This design was run with modified .lib files in place of the original ASAP7 PDK's. Gate delays, capacitances and power were changed (see the excerpt below), so these are not the results of the original ASAP7. The PDK's .lef, .gds and wire RC files are unchanged.

--- src/rtl/fetch_buffer_if.sv ---
// Fetch-to-decode handshake bundle for the instruction fetch buffer.
// The master side is the fetch/decode pipeline; the slave side is the buffer itself.
interface fetch_buffer_if #(
    parameter int unsigned DEPTH = 4
);
    localparam int unsigned CW = $clog2(DEPTH) + 1;

    logic [31:0]   fetch_pc;
    logic [31:0]   fetch_instr;
    logic          fetch_valid;
    logic          fetch_ready;
    logic          flush;
    logic          dec_valid;
    logic [31:0]   dec_pc;
    logic [31:0]   dec_instr;
    logic          dec_ready;
    logic [CW-1:0] count;
    logic          align_err;

    modport master (
        output fetch_pc, fetch_instr, fetch_valid, flush, dec_ready,
        input  fetch_ready, dec_valid, dec_pc, dec_instr, count, align_err
    );

    modport slave (
        input  fetch_pc, fetch_instr, fetch_valid, flush, dec_ready,
        output fetch_ready, dec_valid, dec_pc, dec_instr, count, align_err
    );
endinterface

--- src/rtl/fetch_buffer.sv ---
// Instruction fetch buffer: a small FIFO of {pc, instr} pairs between the fetch and decode
// stages. Back-pressures the PC when full and drops everything on a redirect flush.
module fetch_buffer #(
    parameter int unsigned DEPTH = 4
) (
    input  logic          clk,
    input  logic          reset,
    fetch_buffer_if.slave bus
);
    localparam int unsigned AW = (DEPTH > 1) ? $clog2(DEPTH) : 1;
    localparam int unsigned CW = $clog2(DEPTH) + 1;
    localparam logic [CW-1:0] FullCount = CW'(DEPTH);

    logic [31:0]   pc_mem    [DEPTH];
    logic [31:0]   instr_mem [DEPTH];

    logic [AW-1:0] wptr_q, wptr_d;
    logic [AW-1:0] rptr_q, rptr_d;
    logic [CW-1:0] count_q, count_d;
    logic          align_err_q, align_err_d;

    logic          fetch_ready;
    logic          dec_valid;
    logic          push;
    logic          pop;

    // Ready/valid come only from registered occupancy, never from dec_ready.
    assign fetch_ready = (count_q != FullCount);
    assign dec_valid   = (count_q != '0);
    assign push        = bus.fetch_valid & fetch_ready & ~bus.flush;
    assign pop         = dec_valid & bus.dec_ready & ~bus.flush;

    assign bus.fetch_ready = fetch_ready;
    assign bus.dec_valid   = dec_valid;
    assign bus.dec_pc      = dec_valid ? pc_mem[rptr_q] : 32'h0;
    assign bus.dec_instr   = dec_valid ? instr_mem[rptr_q] : 32'h0;
    assign bus.count       = count_q;
    assign bus.align_err   = align_err_q;

    always_comb begin
        wptr_d      = wptr_q;
        rptr_d      = rptr_q;
        count_d     = count_q;
        align_err_d = align_err_q;

        if (bus.flush) begin
            wptr_d  = '0;
            rptr_d  = '0;
            count_d = '0;
        end else begin
            if (push) begin
                wptr_d = wptr_q + 1'b1;
            end
            if (pop) begin
                rptr_d = rptr_q + 1'b1;
            end
            case ({push, pop})
                2'b10:   count_d = count_q + 1'b1;
                2'b01:   count_d = count_q - 1'b1;
                default: count_d = count_q;
            endcase
        end

        // Misaligned words are still stored; the flag just records that one went through.
        if (push && (bus.fetch_pc[1:0] != 2'b00)) begin
            align_err_d = 1'b1;
        end
    end

    always_ff @(posedge clk or posedge reset) begin
        if (reset) begin
            wptr_q      <= '0;
            rptr_q      <= '0;
            count_q     <= '0;
            align_err_q <= 1'b0;
        end else begin
            wptr_q      <= wptr_d;
            rptr_q      <= rptr_d;
            count_q     <= count_d;
            align_err_q <= align_err_d;
        end
    end

    always_ff @(posedge clk) begin
        if (push) begin
            pc_mem[wptr_q]    <= bus.fetch_pc;
            instr_mem[wptr_q] <= bus.fetch_instr;
        end
    end
endmodule

--- src/flat_wrapper.sv ---
// flat-port wrapper written by rule: the top's interface ports become plain ports
module fetch_buffer_flat 
#(
    parameter int unsigned DEPTH = 4
)
  (clk, reset, bus_fetch_pc, bus_fetch_instr, bus_fetch_valid, bus_flush, bus_dec_ready, bus_fetch_ready, bus_dec_valid, bus_dec_pc, bus_dec_instr, bus_count, bus_align_err);
  fetch_buffer_if #(.DEPTH(DEPTH)) bus_i ();
  input  logic clk;
  input  logic reset;
  input wire logic [$bits(bus_i.fetch_pc)-1:0] bus_fetch_pc;
  input wire logic [$bits(bus_i.fetch_instr)-1:0] bus_fetch_instr;
  input wire logic [$bits(bus_i.fetch_valid)-1:0] bus_fetch_valid;
  input wire logic [$bits(bus_i.flush)-1:0] bus_flush;
  input wire logic [$bits(bus_i.dec_ready)-1:0] bus_dec_ready;
  output wire logic [$bits(bus_i.fetch_ready)-1:0] bus_fetch_ready;
  output wire logic [$bits(bus_i.dec_valid)-1:0] bus_dec_valid;
  output wire logic [$bits(bus_i.dec_pc)-1:0] bus_dec_pc;
  output wire logic [$bits(bus_i.dec_instr)-1:0] bus_dec_instr;
  output wire logic [$bits(bus_i.count)-1:0] bus_count;
  output wire logic [$bits(bus_i.align_err)-1:0] bus_align_err;
  assign bus_i.fetch_pc = bus_fetch_pc;
  assign bus_i.fetch_instr = bus_fetch_instr;
  assign bus_i.fetch_valid = bus_fetch_valid;
  assign bus_i.flush = bus_flush;
  assign bus_i.dec_ready = bus_dec_ready;
  assign bus_fetch_ready = bus_i.fetch_ready;
  assign bus_dec_valid = bus_i.dec_valid;
  assign bus_dec_pc = bus_i.dec_pc;
  assign bus_dec_instr = bus_i.dec_instr;
  assign bus_count = bus_i.count;
  assign bus_align_err = bus_i.align_err;
  fetch_buffer #(.DEPTH(DEPTH)) u_core (.clk(clk), .reset(reset), .bus(bus_i));
endmodule
--- config.mk ---
export PLATFORM = asap7
export DESIGN_NAME = fetch_buffer_flat
export DESIGN_NICKNAME = d
export VERILOG_FILES = /design/src/rtl/fetch_buffer_if.sv /design/src/rtl/fetch_buffer.sv /design/src/flat_wrapper.sv
export SDC_FILE = /design/constraint.sdc
export NUM_CORES = 1
export LEC_CHECK = 0
export ABC_AREA = 0
export BC_NLDM_LIB_FILES = /design/modified/asap7sc7p5t_AO_RVT_FF_nldm_211120.lib /design/modified/asap7sc7p5t_INVBUF_RVT_FF_nldm_220122.lib /design/modified/asap7sc7p5t_OA_RVT_FF_nldm_211120.lib /design/modified/asap7sc7p5t_SIMPLE_RVT_FF_nldm_211120.lib /design/modified/asap7sc7p5t_SEQ_RVT_FF_nldm_220123.lib
export BUFFER_PORTS_ARGS = -buffer_cell BUFx2_ASAP7_75t_R
export CORE_MARGIN = 1
export CORE_UTILIZATION = 60
export CORNER = BC
export CTS_CLUSTER_SIZE = 25
export DETAILED_ROUTE_END_ITERATION = 16
export PLACE_DENSITY = 0.91
export SKIP_LAST_GASP = 1
export SYNTH_ARGS = -nofsm -noshare
export SYNTH_HDL_FRONTEND = slang
export SYNTH_SLANG_ARGS = --single-unit
--- constraint.sdc ---
# times in ps, capacitances in fF
create_clock -name clk -period 440 [get_ports clk]
set_input_delay 88 -clock clk [delete_from_list [all_inputs] [get_ports clk]]
set_output_delay 88 -clock clk [all_outputs]
set_load 1 [all_outputs]
--- asap7_excerpts/config.mk ---
# Excerpt of asap7/config.mk
# A value set with ?= is a default, which the design's own settings replace.
export DONT_USE_CELLS          = *x1p*_ASAP7* *xp*_ASAP7*
export DONT_USE_CELLS          += SDF* ICG*
export PLACE_DENSITY ?= 0.60
export MIN_ROUTING_LAYER       ?= M2
export MIN_CLK_ROUTING_LAYER   ?= M4
export MAX_ROUTING_LAYER       ?= M7
--- asap7_excerpts/tech.lef ---
# Excerpt of asap7/lef/asap7_tech_1x_201209.lef
LAYER M2
  TYPE ROUTING ;
  DIRECTION HORIZONTAL ;
  WIDTH 0.018 ;
  PITCH 0.045 0.036 ;
END M2
LAYER M3
  TYPE ROUTING ;
  DIRECTION VERTICAL ;
  PITCH 0.036 ;
  WIDTH 0.018 ;
END M3
LAYER M4
  TYPE ROUTING ;
  DIRECTION HORIZONTAL ;
  PITCH 0.048 ;
  WIDTH 0.024 ;
END M4
LAYER M5
  TYPE ROUTING ;
  DIRECTION VERTICAL ;
  PITCH 0.048 ;
  WIDTH 0.024 ;
END M5
LAYER M6
  TYPE ROUTING ;
  DIRECTION HORIZONTAL ;
  PITCH 0.064 ;
  WIDTH 0.032 ;
END M6
LAYER M7
  TYPE ROUTING ;
  DIRECTION VERTICAL ;
  PITCH 0.064 ;
  WIDTH 0.032 ;
  TYPE ROUTING ;
  DIRECTION VERTICAL ;
END M7
# Excerpt of asap7/lef/asap7sc7p5t_28_R_1x_220121a.lef
SITE asap7sc7p5t
  CLASS CORE ;
  SIZE 0.054 BY 0.270 ;
END asap7sc7p5t
--- asap7_excerpts/setRC.tcl ---
# Excerpt of asap7/setRC.tcl
# Resistance in kohm and capacitance in fF, per um of wire. Final timing uses extracted values instead.
set_layer_rc -layer M2 -resistance 4.62311E-02 -capacitance 1.84542E-01
set_layer_rc -layer M3 -resistance 3.63251E-02 -capacitance 1.53955E-01
set_layer_rc -layer M4 -resistance 2.03083E-02 -capacitance 1.89434E-01
set_layer_rc -layer M5 -resistance 1.93005E-02 -capacitance 1.71593E-01
set_layer_rc -layer M6 -resistance 1.18619E-02 -capacitance 1.76146E-01
set_layer_rc -layer M7 -resistance 1.25311E-02 -capacitance 1.47030E-01
set_wire_rc -signal -resistance 3.23151E-02 -capacitance 1.73323E-01
set_wire_rc -clock -resistance 5.13971E-02 -capacitance 1.44549E-01
--- asap7_excerpts/modified/cells.lib ---
/* modified .lib: these are not the original PDK's values */
/* Excerpt of the modified library that the flow read. Cells: for some kinds of gate, the type with
   the most total area after synthesis of run 1. It also covers part of the worst setup path after
   layout of run 1. Some of that path's arcs have their delay table, with only the index points near
   the path's slews and loads. Of an arc's conditions, only those that set its delay on the path are
   kept. The other tables are samples, cut to their first index points. Units and nominal
   conditions, the same in each file, are given once. Other cells, attributes and tables are
   omitted. */
/* /design/modified/asap7sc7p5t_AO_RVT_FF_nldm_211120.lib (modified) */
library (asap7sc7p5t_AO_RVT_FF_nldm_211120) {
  delay_model : table_lookup;
  capacitive_load_unit (1,ff);
  leakage_power_unit : "1pW";
  time_unit : "1ps";
  voltage_unit : "1V";
  input_threshold_pct_fall : 50;
  input_threshold_pct_rise : 50;
  nom_voltage : 0.77;
  output_threshold_pct_fall : 50;
  output_threshold_pct_rise : 50;
  slew_lower_threshold_pct_fall : 10;
  slew_lower_threshold_pct_rise : 10;
  slew_upper_threshold_pct_fall : 90;
  slew_upper_threshold_pct_rise : 90;
  lu_table_template (delay_template_7x7_x1) {
    variable_1 : input_net_transition;
    variable_2 : total_output_net_capacitance;
  }
  power_lut_template (power_template_7x7_x1) {
    variable_1 : input_transition_time;
    variable_2 : total_output_net_capacitance;
  }
  cell (AO21x1_ASAP7_75t_R) {
    area : 0.08748;
    leakage_power () {
      value : 54.13;
    }
    pin (Y) {
      direction : output;
      function : "(A1 * A2) + (B)";
      timing () {
        related_pin : "A1";
        timing_sense : positive_unate;
        timing_type : combinational;
        cell_rise (delay_template_7x7_x1) {
          index_1 ("5, 10");
          index_2 ("0.72, 1.44");
          values ( \
            "11.8133, 13.9926", \
            "12.6544, 14.8373" \
          );
        }
      }
      internal_power () {
        related_pin : "B";
        when : "(!A1 * !A2)";
        rise_power (power_template_7x7_x1) {
          index_1 ("5, 10, 20");
          index_2 ("0.72, 1.44, 2.88");
          values ( \
            "0.144493, 0.151291, 0.157186", \
            "0.137555, 0.143149, 0.14925", \
            "0.133493, 0.138563, 0.145007" \
          );
        }
      }
    }
    pin (A1) {
      direction : input;
      capacitance : 0.706809;
      rise_capacitance : 0.706809;
      fall_capacitance : 0.697221;
    }
    pin (A2) {
      direction : input;
      capacitance : 0.722957;
      rise_capacitance : 0.722957;
      fall_capacitance : 0.722761;
    }
    pin (B) {
      direction : input;
      capacitance : 0.723288;
      rise_capacitance : 0.714573;
      fall_capacitance : 0.723288;
    }
  }
}
/* /design/modified/asap7sc7p5t_INVBUF_RVT_FF_nldm_220122.lib (modified) */
library (asap7sc7p5t_INVBUF_RVT_FF_nldm_211120) {
  lu_table_template (delay_template_7x7_x1) {
    variable_1 : input_net_transition;
    variable_2 : total_output_net_capacitance;
  }
  cell (BUFx16f_ASAP7_75t_R) {
    area : 0.32076;
    pin (Y) {
      direction : output;
      function : "A";
      timing () {
        related_pin : "A";
        timing_sense : positive_unate;
        timing_type : combinational;
        cell_fall (delay_template_7x7_x1) {
          index_1 ("10, 20");
          index_2 ("23.04, 46.08, 92.16, 184.32");
          values ( \
            "24.6096, 30.1952, 40.4427, 60.2226", \
            "28.618, 34.2099, 44.4539, 64.2309" \
          );
        }
      }
    }
    pin (A) {
      direction : input;
      capacitance : 2.67543;
      rise_capacitance : 2.67504;
      fall_capacitance : 2.67543;
    }
  }
  cell (BUFx2_ASAP7_75t_R) {
    area : 0.0729;
    leakage_power () {
      value : 73.9318;
    }
    pin (Y) {
      direction : output;
      function : "A";
    }
    pin (A) {
      direction : input;
      capacitance : 0.594353;
      rise_capacitance : 0.594353;
      fall_capacitance : 0.594007;
    }
  }
  cell (BUFx3_ASAP7_75t_R) {
    area : 0.08748;
    pin (Y) {
      direction : output;
      function : "A";
      timing () {
        related_pin : "A";
        timing_sense : positive_unate;
        timing_type : combinational;
        cell_fall (delay_template_7x7_x1) {
          index_1 ("20, 40, 80");
          index_2 ("1.44, 2.88, 5.76");
          values ( \
            "21.0919, 23.1016, 26.495", \
            "26.8211, 28.9919, 32.5358", \
            "34.8972, 37.2481, 40.9938" \
          );
        }
      }
    }
    pin (A) {
      direction : input;
      capacitance : 0.714318;
      rise_capacitance : 0.714167;
      fall_capacitance : 0.714318;
    }
  }
  cell (INVx1_ASAP7_75t_R) {
    area : 0.04374;
    leakage_power () {
      value : 23.8098;
    }
    pin (Y) {
      direction : output;
      function : "!A";
      timing () {
        related_pin : "A";
        timing_sense : negative_unate;
        timing_type : combinational;
        cell_rise (delay_template_7x7_x1) {
          index_1 ("5, 10, 20");
          index_2 ("0.72, 1.44");
          values ( \
            "8.80318, 12.1505", \
            "11.3083, 15.0008", \
            "14.8536, 19.7584" \
          );
        }
      }
    }
    pin (A) {
      direction : input;
      capacitance : 0.834134;
      rise_capacitance : 0.834087;
      fall_capacitance : 0.834134;
    }
  }
}
/* /design/modified/asap7sc7p5t_OA_RVT_FF_nldm_211120.lib (modified) */
library (asap7sc7p5t_OA_RVT_FF_nldm_211120) {
  lu_table_template (delay_template_7x7_x1) {
    variable_1 : input_net_transition;
    variable_2 : total_output_net_capacitance;
  }
  power_lut_template (power_template_7x7_x1) {
    variable_1 : input_transition_time;
    variable_2 : total_output_net_capacitance;
  }
  cell (OA211x2_ASAP7_75t_R) {
    area : 0.11664;
    leakage_power () {
      value : 96.6856;
    }
    pin (Y) {
      direction : output;
      function : "(A1 * B * C) + (A2 * B * C)";
      timing () {
        related_pin : "B";
        timing_sense : positive_unate;
        timing_type : combinational;
        when : "(A1 * !A2 * C)";
        cell_rise (delay_template_7x7_x1) {
          index_1 ("20, 40");
          index_2 ("1.44, 2.88");
          values ( \
            "31.2387, 35.1177", \
            "35.7487, 39.6607" \
          );
        }
      }
      internal_power () {
        related_pin : "C";
        when : "(!A1 * A2 * B)";
        rise_power (power_template_7x7_x1) {
          index_1 ("5, 10");
          index_2 ("1.44, 2.88");
          values ( \
            "0.282989, 0.290387", \
            "0.280365, 0.287512" \
          );
        }
      }
    }
    pin (A1) {
      direction : input;
      capacitance : 0.741397;
      rise_capacitance : 0.735195;
      fall_capacitance : 0.741397;
    }
    pin (A2) {
      direction : input;
      capacitance : 0.781474;
      rise_capacitance : 0.780992;
      fall_capacitance : 0.781474;
    }
    pin (B) {
      direction : input;
      capacitance : 0.598713;
      rise_capacitance : 0.598713;
      fall_capacitance : 0.589499;
    }
    pin (C) {
      direction : input;
      capacitance : 0.612748;
      rise_capacitance : 0.612748;
      fall_capacitance : 0.601625;
    }
  }
}
/* /design/modified/asap7sc7p5t_SIMPLE_RVT_FF_nldm_211120.lib (modified) */
library (asap7sc7p5t_SIMPLE_RVT_FF_nldm_250407) {
  lu_table_template (delay_template_7x7) {
    variable_1 : input_net_transition;
    variable_2 : total_output_net_capacitance;
  }
  cell (AND3x1_ASAP7_75t_R) {
    area : 0.08748;
    cell_leakage_power : 39.979;
    leakage_power () {
      value : 39.979;
    }
    pin (Y) {
      direction : output;
      function : "(A * B * C)";
      timing () {
        related_pin : "A";
        timing_sense : positive_unate;
        timing_type : combinational;
        cell_rise (delay_template_7x7) {
          index_1 ("5, 10");
          index_2 ("0.72, 1.44");
          values ( \
            "23.0895, 26.8422", \
            "24.9303, 28.662" \
          );
        }
      }
    }
    pin (A) {
      direction : input;
      capacitance : 0.862385;
      rise_capacitance : 0.861197;
      fall_capacitance : 0.862385;
    }
    pin (B) {
      direction : input;
      capacitance : 0.80843;
      rise_capacitance : 0.80843;
      fall_capacitance : 0.793684;
    }
    pin (C) {
      direction : input;
      capacitance : 0.85195;
      rise_capacitance : 0.85195;
      fall_capacitance : 0.836191;
    }
  }
  cell (NAND2x1_ASAP7_75t_R) {
    area : 0.08748;
    cell_leakage_power : 73.753;
    leakage_power () {
      value : 73.753;
    }
    pin (Y) {
      direction : output;
      function : "(!A) + (!B)";
      timing () {
        related_pin : "B";
        timing_sense : negative_unate;
        timing_type : combinational;
        cell_rise (delay_template_7x7) {
          index_1 ("80, 160");
          index_2 ("0.72, 1.44");
          values ( \
            "27.1919, 34.3731", \
            "38.5205, 47.7597" \
          );
        }
      }
    }
    pin (A) {
      direction : input;
      capacitance : 1.15451;
      rise_capacitance : 1.15451;
      fall_capacitance : 1.11848;
    }
    pin (B) {
      direction : input;
      capacitance : 1.15619;
      rise_capacitance : 1.15447;
      fall_capacitance : 1.15619;
    }
  }
  cell (NOR2x1_ASAP7_75t_R) {
    area : 0.08748;
    cell_leakage_power : 53.2126;
    leakage_power () {
      value : 53.2126;
    }
    pin (Y) {
      direction : output;
      function : "(!A * !B)";
      timing () {
        related_pin : "A";
        timing_sense : negative_unate;
        timing_type : combinational;
        cell_rise (delay_template_7x7) {
          index_1 ("5, 10");
          index_2 ("0.72, 1.44, 2.88");
          values ( \
            "8.16867, 10.443, 14.8912", \
            "9.63594, 11.9828, 16.4533" \
          );
        }
      }
    }
    pin (A) {
      direction : input;
      capacitance : 1.1766;
      rise_capacitance : 1.13697;
      fall_capacitance : 1.1766;
    }
    pin (B) {
      direction : input;
      capacitance : 1.19253;
      rise_capacitance : 1.19253;
      fall_capacitance : 1.19041;
    }
  }
  cell (OR2x2_ASAP7_75t_R) {
    area : 0.08748;
    cell_leakage_power : 137.771;
    leakage_power () {
      value : 137.771;
    }
    pin (Y) {
      direction : output;
      function : "(A) + (B)";
      timing () {
        related_pin : "A";
        timing_sense : positive_unate;
        timing_type : combinational;
        cell_rise (delay_template_7x7) {
          index_1 ("5, 10");
          index_2 ("1.44, 2.88");
          values ( \
            "18.2831, 21.2979", \
            "20.2808, 23.2878" \
          );
        }
      }
    }
    pin (A) {
      direction : input;
      capacitance : 0.591343;
      rise_capacitance : 0.578356;
      fall_capacitance : 0.591343;
    }
    pin (B) {
      direction : input;
      capacitance : 0.589203;
      rise_capacitance : 0.589203;
      fall_capacitance : 0.588615;
    }
  }
  cell (TIEHIx1_ASAP7_75t_R) {
    area : 0.04374;
    cell_leakage_power : 0.56215;
    leakage_power () {
      value : 0.56215;
    }
    pin (H) {
      direction : output;
      function : "1";
    }
  }
  cell (XNOR2x2_ASAP7_75t_R) {
    area : 0.16038;
    cell_leakage_power : 135.841;
    leakage_power () {
      value : 135.841;
    }
    pin (Y) {
      direction : output;
      function : "(A * B) + (!A * !B)";
      timing () {
        related_pin : "A";
        timing_sense : non_unate;
        timing_type : combinational;
        cell_rise (delay_template_7x7) {
          index_1 ("5, 10, 20");
          index_2 ("1.44, 2.88, 5.76");
          values ( \
            "26.5412, 29.4435, 34.6541", \
            "28.0201, 30.9293, 36.1347", \
            "30.6085, 33.514, 38.7328" \
          );
        }
      }
    }
    pin (A) {
      direction : input;
      capacitance : 1.39609;
      rise_capacitance : 1.38782;
      fall_capacitance : 1.39609;
    }
    pin (B) {
      direction : input;
      capacitance : 1.3085;
      rise_capacitance : 1.3085;
      fall_capacitance : 1.1845;
    }
  }
}
/* /design/modified/asap7sc7p5t_SEQ_RVT_FF_nldm_220123.lib (modified) */
library (asap7sc7p5t_SEQ_RVT_FF_nldm_220123) {
  lu_table_template (delay_template_7x7) {
    variable_1 : input_net_transition;
    variable_2 : total_output_net_capacitance;
  }
  power_lut_template (passive_power_template_7x1) {
    variable_1 : input_transition_time;
  }
  cell (DFFASRHQNx1_ASAP7_75t_R) {
    area : 0.37908;
    pin (QN) {
      direction : output;
      function : "IQN";
      timing () {
        related_pin : "CLK";
        timing_sense : non_unate;
        timing_type : rising_edge;
        cell_fall (delay_template_7x7) {
          index_1 ("10, 20");
          index_2 ("2.88, 5.76");
          values ( \
            "62.2999, 74.7231", \
            "65.9178, 78.3417" \
          );
        }
      }
    }
    pin (CLK) {
      direction : input;
      capacitance : 0.558499;
      rise_capacitance : 0.558499;
      fall_capacitance : 0.558283;
    }
    pin (D) {
      direction : input;
      capacitance : 0.692006;
      rise_capacitance : 0.692006;
      fall_capacitance : 0.688767;
    }
    pin (RESETN) {
      direction : input;
      capacitance : 0.891229;
      rise_capacitance : 0.891229;
      fall_capacitance : 0.888336;
    }
    pin (SETN) {
      direction : input;
      capacitance : 1.29255;
      rise_capacitance : 1.28994;
      fall_capacitance : 1.29255;
    }
    ff (IQN,IQNN) {
      clear : "!SETN";
      clocked_on : "CLK";
      next_state : "!D";
      preset : "!RESETN";
    }
  }
  cell (DFFHQNx1_ASAP7_75t_R) {
    area : 0.2916;
    leakage_power () {
      value : 146.177;
    }
    pin (QN) {
      direction : output;
      function : "IQN";
    }
    pin (CLK) {
      direction : input;
      capacitance : 0.579431;
      rise_capacitance : 0.574368;
      fall_capacitance : 0.579431;
      internal_power () {
        when : "(!D * !QN)";
        fall_power (passive_power_template_7x1) {
          index_1 ("5, 10, 20");
          values ( \
            "1.02921, 1.0209, 1.01351" \
          );
        }
      }
    }
    pin (D) {
      direction : input;
      capacitance : 0.689698;
      rise_capacitance : 0.689698;
      fall_capacitance : 0.687374;
    }
    ff (IQN,IQNN) {
      clocked_on : "CLK";
      next_state : "!D";
    }
  }
}
(results with the modified .lib)
Use of the excerpt's cells after synthesis of run 1
Instances and area: DFFHQNx1 (number 256, area 74.650 um^2); AO21x1 (number 249, area 21.783 um^2); OA211x2 (number 132, area 15.396 um^2); NAND2x1 (number 131, area 11.460 um^2); INVx1 (number 137, area 5.992 um^2); BUFx2 (number 81, area 5.905 um^2); AND3x1 (number 65, area 5.686 um^2); NOR2x1 (number 65, area 5.686 um^2); DFFASRHQNx1 (number 8, area 3.033 um^2); BUFx3 (number 26, area 2.274 um^2); XNOR2x2 (number 2, area 0.321 um^2); OR2x2 (number 3, area 0.262 um^2); TIEHIx1 (number 1, area 0.044 um^2); other types (16) (number 247, area 28.708 um^2); total (number 1403, area 181.200 um^2).

Worst setup path after layout of run 1, arc by arc
Extracted parasitics: loads include the wires, and delays are computed at the effective capacitance, not at the whole load.

Path type: reg2out. Clock arrival at the launching flip-flop: 98.1 ps.

Arcs: DFFASRHQNx1 (arc CLK->QN, edge in and out rise->fall, input wire delay 0.0 ps, input transition 16.1 ps, fanout 3, load capacitance 2.93 fF, cell delay 64.6 ps, output arrival 162.7 ps); BUFx3 (arc A->Y, edge in and out fall->fall, input wire delay 0.2 ps, input transition 35.3 ps, fanout 1, load capacitance 3.51 fF, cell delay 28.0 ps, output arrival 190.9 ps); BUFx16f (arc A->Y, edge in and out fall->fall, input wire delay 1.0 ps, input transition 13.7 ps, fanout 86, load capacitance 84.42 fF, cell delay 31.1 ps, output arrival 223.1 ps); NAND2x1 (arc B->Y, edge in and out fall->rise, input wire delay 31.4 ps, input transition 107.9 ps, fanout 1, load capacitance 0.72 fF, cell delay 31.2 ps, output arrival 285.6 ps); OA211x2 (arc B->Y, edge in and out rise->rise, input wire delay 0.1 ps, input transition 34.0 ps, fanout 1, load capacitance 1.03 fF, cell delay 33.3 ps, output arrival 318.9 ps); OA21x2 (arc A2->Y, edge in and out rise->rise, input wire delay 0.1 ps, input transition 15.1 ps, fanout 1, load capacitance 1.26 fF, cell delay 23.8 ps, output arrival 342.8 ps); BUFx2 (arc A->Y, edge in and out rise->rise, input wire delay 0.2 ps, input transition 12.9 ps, fanout 1, load capacitance 1.12 fF, cell delay 18.3 ps, output arrival 361.3 ps).

Data arrival time: 361.4 ps. Required time: 352.0 ps. Path slack: -9.4 ps.

(results with the modified .lib)
==> results.md, run 1 <==
- Worst hold stages: 2
- Post-layout nets: 1564
- Final Hold Fails: 0
- Crit path arrival time: 361 ps
- Worst VDD drop: 4.48 mV
- Tot GR Track Use: 11.7%
- Crit-path max FO: 86
- Fin worst setup slack: -9.38 ps
- Setup CP Type: reg -> out
- Syn_area_per_cell: 0.129 sq um
- Final WL: 3.68 mm
- Final Cell Area: 198 sq um
- Final period utilization: 102%
- Violated checks: slew limit, setup timing
- CP startpoint kind: flop
- Setup tns final: -55.0 ps
- Sink Count: 264
- Post-route ant nets: 0
- Grt total ovfl: 0
- Die Span X: 19.4 microns
- Hold path endpoint: u_core.instr_mem[2][27]
- Placed Instance Area: 187 sq um
- IO buf count: 138
- Filler instances: 1465
- Syn. warnings: 1
- Detailed placer's ending HPWL: 2.08 mm
- First-pass GRT wire length: 5.76 mm
- Hold Startpoint: bus_fetch_instr[27]
- Skew-Pair Late Insertion Delay: 98 ps
- Fin. max-slew vios: 47
- CP Capture Type: output port
- Slowest CP cell: DFFASRHQNx1
- Core area: 300 sq um
- Delay-heaviest family, CP: buffers and inverters
- # setup viols final: 11
- Inst Count DP: 1566
- Gate Count Post-Synth: 1403
- P_leak: 105 nW
- R2r startpoint: u_core.bus.count[0]
- Max Cap Viol: 0
- Worst reg2reg path depth: 6
- Dpl ws: 84.0 ps
- Router iterations before antenna repair: 4
- Sequential area share after synthesis: 42.9%
- CTS Buf Count: 31
- CTS tree: built
- Power Total: 3.94 mW
- Hold Crit Class: in -> reg
- RR Endpoint: u_core.bus.count[0]
- Worst reg2reg setup slack: 0.4 ps
- N_diodes: 0
- Worst Setup SP: u_core.rptr_q[0]
- Outcome: finished with violations
- Storage element area: 77.7 sq um
- Post-Route Skew: 7.06 ps
- CTS H-tree lvls: 1
- Pin count of the biggest net entering global routing: 125
- Site Rows: 64
- Buf+Inv Stages, Crit Path: 3
- CP cell instances: BUFx3 > BUFx16f > NAND2x1 > OA211x2 > OA21x2 > BUFx2
- Netlist cell types: 29
- Synth Register Bits: 264
- Vias in the first global route: 11721
- Multi-input combinational cell area: 86.4 sq um
- Maximum cell stage delay along the critical path: 65 ps
- Slew @ Worst Pin: 382 ps
- Die span in y: 19.4 microns
- Achievable frequency: 2230 MHz
- Die area: 376 sq um
- Routed via count: 12900
- Mapped cell area: 181 sq um
- Boundary Pins: 139
- Vias per cell: 7.83
- Share of layout cells above drive strength 1: 31.1%
- Crit path required time: 352 ps
- Crit path time final: 449 ps
- # DRC: 0
- Non-filler instance count after layout: 1647
- PD cells: 19900 nW/um^2
- Initial Util: 60.5%
- Critical path depth: 6
- Root Buffer Master: BUFx4
- Slew HR: -19.5%
- Wirelength per Cell: 2.24 microns
- Area growth syn-to-layout: 9.12%
- RSZ-0062 raised after global routing: yes
- Reg clk slew, reported paths: 17 ps
- Clock Path Buffers: 3
- DR iter-0 viols: 320
- Gpl congestion: 0.535
registers in the layout (all words and copies together) (netlist names):
signal / count
u_core.bus.count: 3
u_core.bus.align_err: 1
u_core.rptr_q: 2
u_core.pc_mem: 128
u_core.wptr_q: 2
u_core.instr_mem: 128
what timing repair did:
| action | CTS | global route |
|---|---|---|
| pin swaps | 0 | 30 |
| hold endpoints to repair | 0 | 20 |
| gates cloned | 3 | 1 |
| endpoints found under the setup margin | 64 | 43 |
| setup buffers | 4 | 4 |
| hold buffers | 0 | 12 |
| gates resized for setup | 5 | 13 |
stage by stage:
stage / util (%) / hold WS [ps]
floorplan: - / 54.4
global placement: 62.4 / 55.1
detailed placement: 62.4 / 55.6
CTS: 65.3 / 2.41
global route: 66.0 / 0.0614
finish: 66.0 / 5.31
routing by layer:
metal	global-route usage, %	vias to the layer above	routed length (microns)
M7	0	-	0
M6	0	0	0
M5	2.13	0	101
M4	2.87	116	462
M3	25.0	942	1840
M2	27.0	6914	1280
M1	-	4928	-
kinds of logic after synthesis:
group                     Yosys count  synth area share [%]
and+or+nand+nor                   279                  13.8
DFF                               264                  42.9
xor gates and xnor gates            3                 0.274
AOI/OAI and AO/OA                 588                  33.2
other                               1                0.0241
buffers and inverters             268                  9.82
how the worst max path moves through the flow:
stage	end	slack [ps]
after floorplan	bus_dec_instr[31]	138
after global placement	bus_dec_pc[29]	80
after detailed placement	bus_dec_instr[15]	84
after CTS	bus_dec_instr[18]	3
after global routing	bus_dec_instr[31]	-3
final	bus_dec_instr[29]	-9
power breakdown:
| group | switching, mW | internal, mW |
|---|---|---|
| sequential | 0.252 | 2.00 |
| clock | 0.352 | 0.335 |
| combinational | 0.447 | 0.556 |
layout by cell type (no fill, tap or decap), types with 13 or more instances in the layout:
cell / instances
AND3x1: 65
OA21x2: 66
DFFHQNx1: 256
BUFx2: 161
AO21x1: 249
NAND2x1: 122
BUFx8: 28
NOR2x1: 64
INVx1: 136
OA211x2: 132
AOI21x1: 130
BUFx3: 13
cell type report:
type                    count  share of cell area (%)
clock inverters             5                   0.155
repair buffers            182                    8.06
tie cells                   8                   0.177
multi-input cells         870                    43.7
well taps                 128                    1.89
inverters                 138                    3.08
flip-flops and latches    264                    39.3
clock buffers              52                    3.63
synthesized netlist by cell type:
master	number	area (sq um)
DFFHQNx1	256	74.6
AO21x1	249	21.8
INVx1	137	5.99
OA211x2	132	15.4
NAND2x1	131	11.5
AOI21x1	130	15.2
BUFx2	81	5.90
OA21x2	66	6.74
AND3x1	65	5.69
NOR2x1	65	5.69
BUFx3	26	2.27
AO21x2	10	1.02
BUFx6f	8	1.17
DFFASRHQNx1	8	3.03
BUFx4	6	0.612
BUFx12f	5	1.31
AND2x2	4	0.350
BUFx4f	4	0.467
NOR3x1	3	0.481
OR2x2	3	0.262
OR3x1	3	0.262
AND2x4	2	0.292
NAND2x2	2	0.292
XNOR2x2	2	0.321
AOI22x1	1	0.146
INVx3	1	0.0729
NAND3x1	1	0.160
TIEHIx1	1	0.0437
XNOR2x1	1	0.175
Note: power is estimated with default switching activity, not from simulation.
==> run 2, diff against run 1 <==
--- a/config.mk
+++ b/config.mk
@@ -8,13 +8,13 @@
 export ABC_AREA = 0
 export BC_NLDM_LIB_FILES = /design/modified/asap7sc7p5t_AO_RVT_FF_nldm_211120.lib /design/modified/asap7sc7p5t_INVBUF_RVT_FF_nldm_220122.lib /design/modified/asap7sc7p5t_OA_RVT_FF_nldm_211120.lib /design/modified/asap7sc7p5t_SIMPLE_RVT_FF_nldm_211120.lib /design/modified/asap7sc7p5t_SEQ_RVT_FF_nldm_220123.lib
 export BUFFER_PORTS_ARGS = -buffer_cell BUFx2_ASAP7_75t_R
+export CORE_ASPECT_RATIO = 1.2
 export CORE_MARGIN = 1
 export CORE_UTILIZATION = 60
 export CORNER = BC
 export CTS_CLUSTER_SIZE = 25
 export DETAILED_ROUTE_END_ITERATION = 16
 export PLACE_DENSITY = 0.91
-export SKIP_LAST_GASP = 1
 export SYNTH_ARGS = -nofsm -noshare
 export SYNTH_HDL_FRONTEND = slang
 export SYNTH_SLANG_ARGS = --single-unit
(results with the modified .lib)
==> results.md, run 2 (same netlist as run 1, synthesis figures left out) <==
- Outcome: finished with violations (unchanged)
- Violated checks: setup timing (was slew limit, setup timing)
- Seq pwr share: 58.0% (was 57.1%)
- CP cell instances: BUFx3 > BUFx24 > NAND2x1 > OA211x2 > OA21x2 > BUFx2 (was BUFx3 > BUFx16f > NAND2x1 > OA211x2 > OA21x2 > BUFx2)
- Non-filler instance count after layout: 1639 (was 1647)
- Power Total: 3.87 mW (was 3.94 mW)
- Pin count of the biggest net entering global routing: 80 (was 125)
- Sink Count: 264 (unchanged)
- Achievable frequency: 2150 MHz (was 2230 MHz)
- DR iter-0 viols: 304 (was 320)
- Final WL: 3.66 mm (was 3.68 mm)
- Detailed placer's ending HPWL: 2.23 mm (was 2.08 mm)
- Vias per cell: 7.71 (was 7.83)
- Storage element area: 77.7 sq um (unchanged)
- CP Capture Type: output port (unchanged)
- Setup CP Type: reg -> out (unchanged)
- Router iterations before antenna repair: 5 (was 4)
- CTS Buf Count: 29 (was 31)
- Buf+Inv Stages, Crit Path: 3 (unchanged)
- # setup viols final: 23 (was 11)
- Tot GR Track Use: 11.4% (was 11.7%)
- Final period utilization: 106% (was 102%)
- Post-layout nets: 1551 (was 1564)
- Fin. max-slew vios: 0 (was 47)
- Filler instances: 1485 (was 1465)
- First-pass GRT wire length: 5.72 mm (was 5.76 mm)
- Reg clk slew, reported paths: 16 ps (was 17 ps)
- PD cells: 19800 nW/um^2 (was 19900 nW/um^2)
- Fin worst setup slack: -25.1 ps (was -9.38 ps)
- CTS tree: built (unchanged)
- Crit-path max FO: 62 (was 86)
- Multi-input combinational cell area: 86.3 sq um (was 86.4 sq um)
- Worst VDD drop: 5.51 mV (was 4.48 mV)
- RSZ-0062 raised after global routing: yes (unchanged)
- Root Buffer Master: BUFx4 (unchanged)
- Clock network fraction of total power: 16.2% (was 17.4%)
- Switching power total: 1.03 mW (was 1.05 mW)
- Slowest CP cell: DFFASRHQNx1 (unchanged)
- Gpl congestion: 0.541 (was 0.535)
- Post-Route Skew: 6.33 ps (was 7.06 ps)
- Vias in the first global route: 11688 (was 11721)
- Hold Crit Class: in -> reg (unchanged)
- Grt total ovfl: 0 (unchanged)
- Delay-heaviest family, CP: buffers and inverters (unchanged)
- Sw Share: 26.5% (was 26.7%)
- Routed via count: 12642 (was 12900)
- Site Rows: 70 (was 64)
- # DRC: 0 (unchanged)
- P_int: 2.85 mW (was 2.89 mW)
- Die Span X: 17.9 microns (was 19.4 microns)
- Inst Count DP: 1584 (was 1566)
- Commonest non-fill, non-tap cell in the layout: DFFHQNx1 (unchanged)
- P_leak: 103 nW (was 105 nW)
- Slew HR: 33.5% (was -19.5%)
- Core area: 299 sq um (was 300 sq um)
- Dpl ws: 77.7 ps (was 84.0 ps)
- Most frequent cells in the layout: DFFHQNx1, AO21x1, BUFx2 (unchanged)
- IO buf count: 138 (unchanged)
- CTS H-tree lvls: 1 (unchanged)
- Max Cap Viol: 0 (unchanged)
- Skew-Pair Late Insertion Delay: 95 ps (was 98 ps)
- Share of layout cells above drive strength 1: 30.1% (was 31.1%)
- Crit path required time: 352 ps (about the same)
- Wirelength per Cell: 2.23 microns (was 2.24 microns)
- Boundary Pins: 139 (unchanged)
- Maximum cell stage delay along the critical path: 61 ps (was 65 ps)
- Post-route ant nets: 0 (unchanged)
- Die area: 376 sq um (about the same)
- Hold buffer count at cts: 0 (unchanged)
- Final Hold Fails: 0 (unchanged)
- Slew @ Worst Pin: 213 ps (was 382 ps)
- CP startpoint kind: flop (unchanged)
- Gate power share: 25.8% (was 25.5%)
- Clock Path Buffers: 3 (unchanged)
- Crit path arrival time: 377 ps (was 361 ps)
- Area growth syn-to-layout: 8.11% (was 9.12%)
- Initial Util: 60.6% (was 60.5%)
- Setup tns final: -251 ps (was -55.0 ps)
- Crit path time final: 465 ps (was 449 ps)
- N_diodes: 0 (unchanged)
- Die span in y: 21.0 microns (was 19.4 microns)
-- run 2: changes by cell type in the layout (fill, tap and decap cells not counted), moves of 3 or more --
cell / before / now
BUFx2: 161 / 149
BUFx6f: 10 / 13
INVx2: 4 / 0
BUFx4f: 11 / 8
-- run 2: per-stage QoR --
step | instance area (sq um) | utilization, % | hold slack (ps)
after floorplan | 182 | - | 54.4
after global placement | 188 | 62.8 | 55.1
after detailed placement | 188 | 62.8 | 55.6
after CTS | 195 | 65.3 | 5.11
after global routing | 196 | 65.5 | 3.40
final | 196 | 65.5 | 7.91
-- run 2: path summary, 6_finish.rpt --
kind / start / to / slack (ps) / cells past startpoint
min: bus_fetch_instr[5] / u_core.instr_mem[3][5] / 8 / 2
min reg2reg: u_core.pc_mem[2][8] / u_core.pc_mem[2][8] / 56 / 2
max in group asynchronous: reset / u_core.bus.count[2] / 398 / 2
max: u_core.rptr_q[0] / bus_dec_instr[20] / -25 / 6
max reg2reg: u_core.bus.count[0] / u_core.pc_mem[1][13] / 56 / 6
min in group asynchronous: reset / u_core.bus.align_err / 18 / 2
-- run 2: final cells by class --
cell class	instances	area share, %
sequential	264	39.7
tap	140	2.08
timing repair buffer	171	7.59
clock buffer	48	3.31
multi-input combinational	870	44.1
tie	8	0.179
inverter	138	3.11
-- run 2: timing repair --
action                                 4_1_cts  5_1_grt
setup buffers                                4        2
gates cloned                                 1        0
pin swaps                                    0        7
endpoints found under the hold margin        0        0
setup endpoints to repair                   64       64
resized for setup                            6       12
-- run 2: power by group through the flow --
stage / Combinational [mW] / Clock [mW] / Sequential (mW)
finish: 1.00 / 0.628 / 2.25
global route: 1.04 / 0.656 / 2.26
CTS: 0.992 / 0.629 / 2.24
detailed placement: 0.984 / 0 / 2.29
global placement: 0.970 / 0 / 2.28
floorplan: 0.888 / 0 / 2.27
-- run 2: layer usage --
metal / wire length, microns / track usage [%] / vias up
M5: 116 / 2.52 / 0
M3: 1900 / 24.9 / 811
M1: - / - / 4895
M4: 405 / 2.40 / 118
M2: 1240 / 25.4 / 6818
M6: 0 / 0 / 0
M7: 0 / 0 / -
==> run 3, diff against run 2 <==
--- a/config.mk
+++ b/config.mk
@@ -14,6 +14,7 @@
 export CORNER = BC
 export CTS_CLUSTER_SIZE = 25
 export DETAILED_ROUTE_END_ITERATION = 16
+export MAX_ROUTING_LAYER = M5
 export PLACE_DENSITY = 0.91
 export SYNTH_ARGS = -nofsm -noshare
 export SYNTH_HDL_FRONTEND = slang
==> constraint.sdc (replaced) <==
# times in ps, capacitances in fF
create_clock -name clk -period 440 [get_ports clk]
set_input_delay 44 -clock clk [delete_from_list [all_inputs] [get_ports clk]]
set_output_delay 44 -clock clk [all_outputs]
set_load 1 [all_outputs]
(results with the modified .lib)
==> results.md, run 3 (same netlist as run 1, synthesis figures left out) <==
- Outcome: finished with violations (unchanged)
- Violated checks: slew limit (was setup timing)
- First-pass GRT wire length: 6.10 mm (was 5.72 mm)
- Filler instances: 1232 (was 1485)
- P_leak: 115 nW (was 103 nW)
- Site Rows: 70 (unchanged)
- Final Hold Fails: 0 (unchanged)
- Setup tns final: 0 ps (was -251 ps)
- Crit path arrival time: 380 ps (was 377 ps)
- Commonest non-fill, non-tap cell in the layout: BUFx2 (was DFFHQNx1)
- Router iterations before antenna repair: 4 (was 5)
- Clock Path Buffers: 3 (unchanged)
- Pin count of the biggest net entering global routing: 205 (was 80)
- CTS H-tree lvls: 1 (unchanged)
- CP Capture Type: output port (unchanged)
- CTS Buf Count: 29 (unchanged)
- Initial Util: 60.6% (unchanged)
- Setup CP Type: reg -> out (unchanged)
- Crit path required time: 396 ps (was 352 ps)
- Reg clk slew, reported paths: 17 ps (was 16 ps)
- Crit path time final: 424 ps (was 465 ps)
- PD cells: 18500 nW/um^2 (was 19800 nW/um^2)
- N_diodes: 0 (unchanged)
- Hold Crit Class: in -> async (was in -> reg)
- Slew @ Worst Pin: 377 ps (was 213 ps)
- Post-Route Skew: 6.81 ps (was 6.33 ps)
- Detailed placer's ending HPWL: 2.11 mm (was 2.23 mm)
- Wirelength per Cell: 2.11 microns (was 2.23 microns)
- Power Total: 3.99 mW (was 3.87 mW)
- CP startpoint kind: flop (unchanged)
- Vias in the first global route: 13152 (was 11688)
- Die Span X: 17.9 microns (unchanged)
- Worst hold slack: 3.21 ps (was 7.91 ps)
- Gpl congestion: 0.592 (was 0.541)
- Fin worst setup slack: 16.0 ps (was -25.1 ps)
- DR iter-0 viols: 316 (was 304)
- Post-route ant nets: 0 (unchanged)
- Root Buffer Master: BUFx4 (unchanged)
- Dpl ws: 83.8 ps (was 77.7 ps)
- Achievable frequency: 2360 MHz (was 2150 MHz)
- Skew-Pair Late Insertion Delay: 97 ps (was 95 ps)
- RSZ-0062 raised after global routing: no (was yes)
- Max Cap Viol: 0 (unchanged)
- Die area: 376 sq um (unchanged)
- Routed via count: 13959 (was 12642)
- CTS tree: built (unchanged)
- Share of layout cells above drive strength 1: 40.3% (was 30.1%)
- Final WL: 4.01 mm (was 3.66 mm)
- Tot GR Track Use: 15.7% (was 11.4%)
- Worst VDD drop: 6.74 mV (was 5.51 mV)
- Most frequent cells in the layout: BUFx2, DFFHQNx1, AO21x1 (was DFFHQNx1, AO21x1, BUFx2)
- Vias per cell: 7.34 (was 7.71)
- # setup viols final: 0 (was 23)
- Post-layout nets: 1816 (was 1551)
- Area growth syn-to-layout: 19.1% (was 8.11%)
- Core area: 299 sq um (unchanged)
- IO buf count: 138 (unchanged)
- Final period utilization: 96.4% (was 106%)
- Slew HR: -17.9% (was 33.5%)
- Boundary Pins: 139 (unchanged)
- Fin. max-slew vios: 30 (was 0)
- Die span in y: 21.0 microns (unchanged)
- Crit-path max FO: 53 (was 62)
- Grt total ovfl: 0 (unchanged)
- # DRC: 0 (unchanged)
- Sink Count: 264 (unchanged)
## run 3: cell types whose count changed in the layout (fill, tap and decap cells not counted), sizes merged
cell	delta
INV	+1
BUF	+261
## run 3: metal layers
layer  track usage [%]  routed length, microns  vias to the layer above
M1                   -                       -                     5422
M3                27.4                    2140                      985
M5                2.99                     141                        0
M2                25.8                    1310                     7408
M4                1.74                     419                      144
M6                   -                       0                        0
M7                   -                       0                        -
## run 3: area by class of cell
| class | count | area, sq um | area share [%] |
|---|---|---|---|
| Clock buffer | 44 | 6.20 | 2.87 |
| Clock inverter | 1 | 0.0583 | 0.0270 |
| Inverter | 138 | 6.09 | 2.82 |
| Multi-Input combinational cell | 870 | 86.1 | 39.9 |
| Sequential cell | 264 | 77.7 | 36.0 |
| Tap cell | 140 | 4.08 | 1.89 |
| Tie cell | 8 | 0.350 | 0.162 |
| Timing Repair Buffer | 436 | 35.3 | 16.3 |
## run 3: through the flow
step           cells  utilization (%)  cell area, sq um
3_5_place_dp    1580             62.6               187
4_1_cts         1890             71.1               213
6_report        1901             72.2               216
5_1_grt         1901             72.2               216
2_1_floorplan   1410                -               182
3_3_place_gp    1580             62.6               187
## run 3: critical path, stage by stage (launching register included)
cell and delay [ps]:
DFFASRHQNx1 75, BUFx4 78, NAND2x1 38, OA211x2 34, OA21x2 25, BUFx2 19
## run 3: what timing repair did
item | 4_1_cts | 5_1_grt
setup buffers | 0 | 3
endpoints found under the setup margin | 0 | 28
hold endpoints to repair | 272 | 0
hold buffers | 265 | 0
resized for setup | 0 | 5
## run 3: final timing paths
| path | slack [ps] | start | end | cells after the start |
|---|---|---|---|---|
| min in group clk | 8 | bus_fetch_instr[18] | u_core.instr_mem[2][18] | 5 |
| min reg2reg | 56 | u_core.instr_mem[2][20] | u_core.instr_mem[2][20] | 2 |
| min | 3 | reset | u_core.bus.align_err | 5 |
| max reg2reg | 64 | u_core.bus.count[0] | u_core.bus.count[0] | 5 |
| max | 16 | u_core.rptr_q[0] | bus_dec_instr[12] | 5 |
| max in group asynchronous | 417 | reset | u_core.bus.count[2] | 5 |
## run 3: power by group
part	leakage, nW	switching (mW)	internal [mW]
combinational	72.4	0.490	0.630
clock	4.36	0.335	0.289
sequential	38.4	0.250	2.00
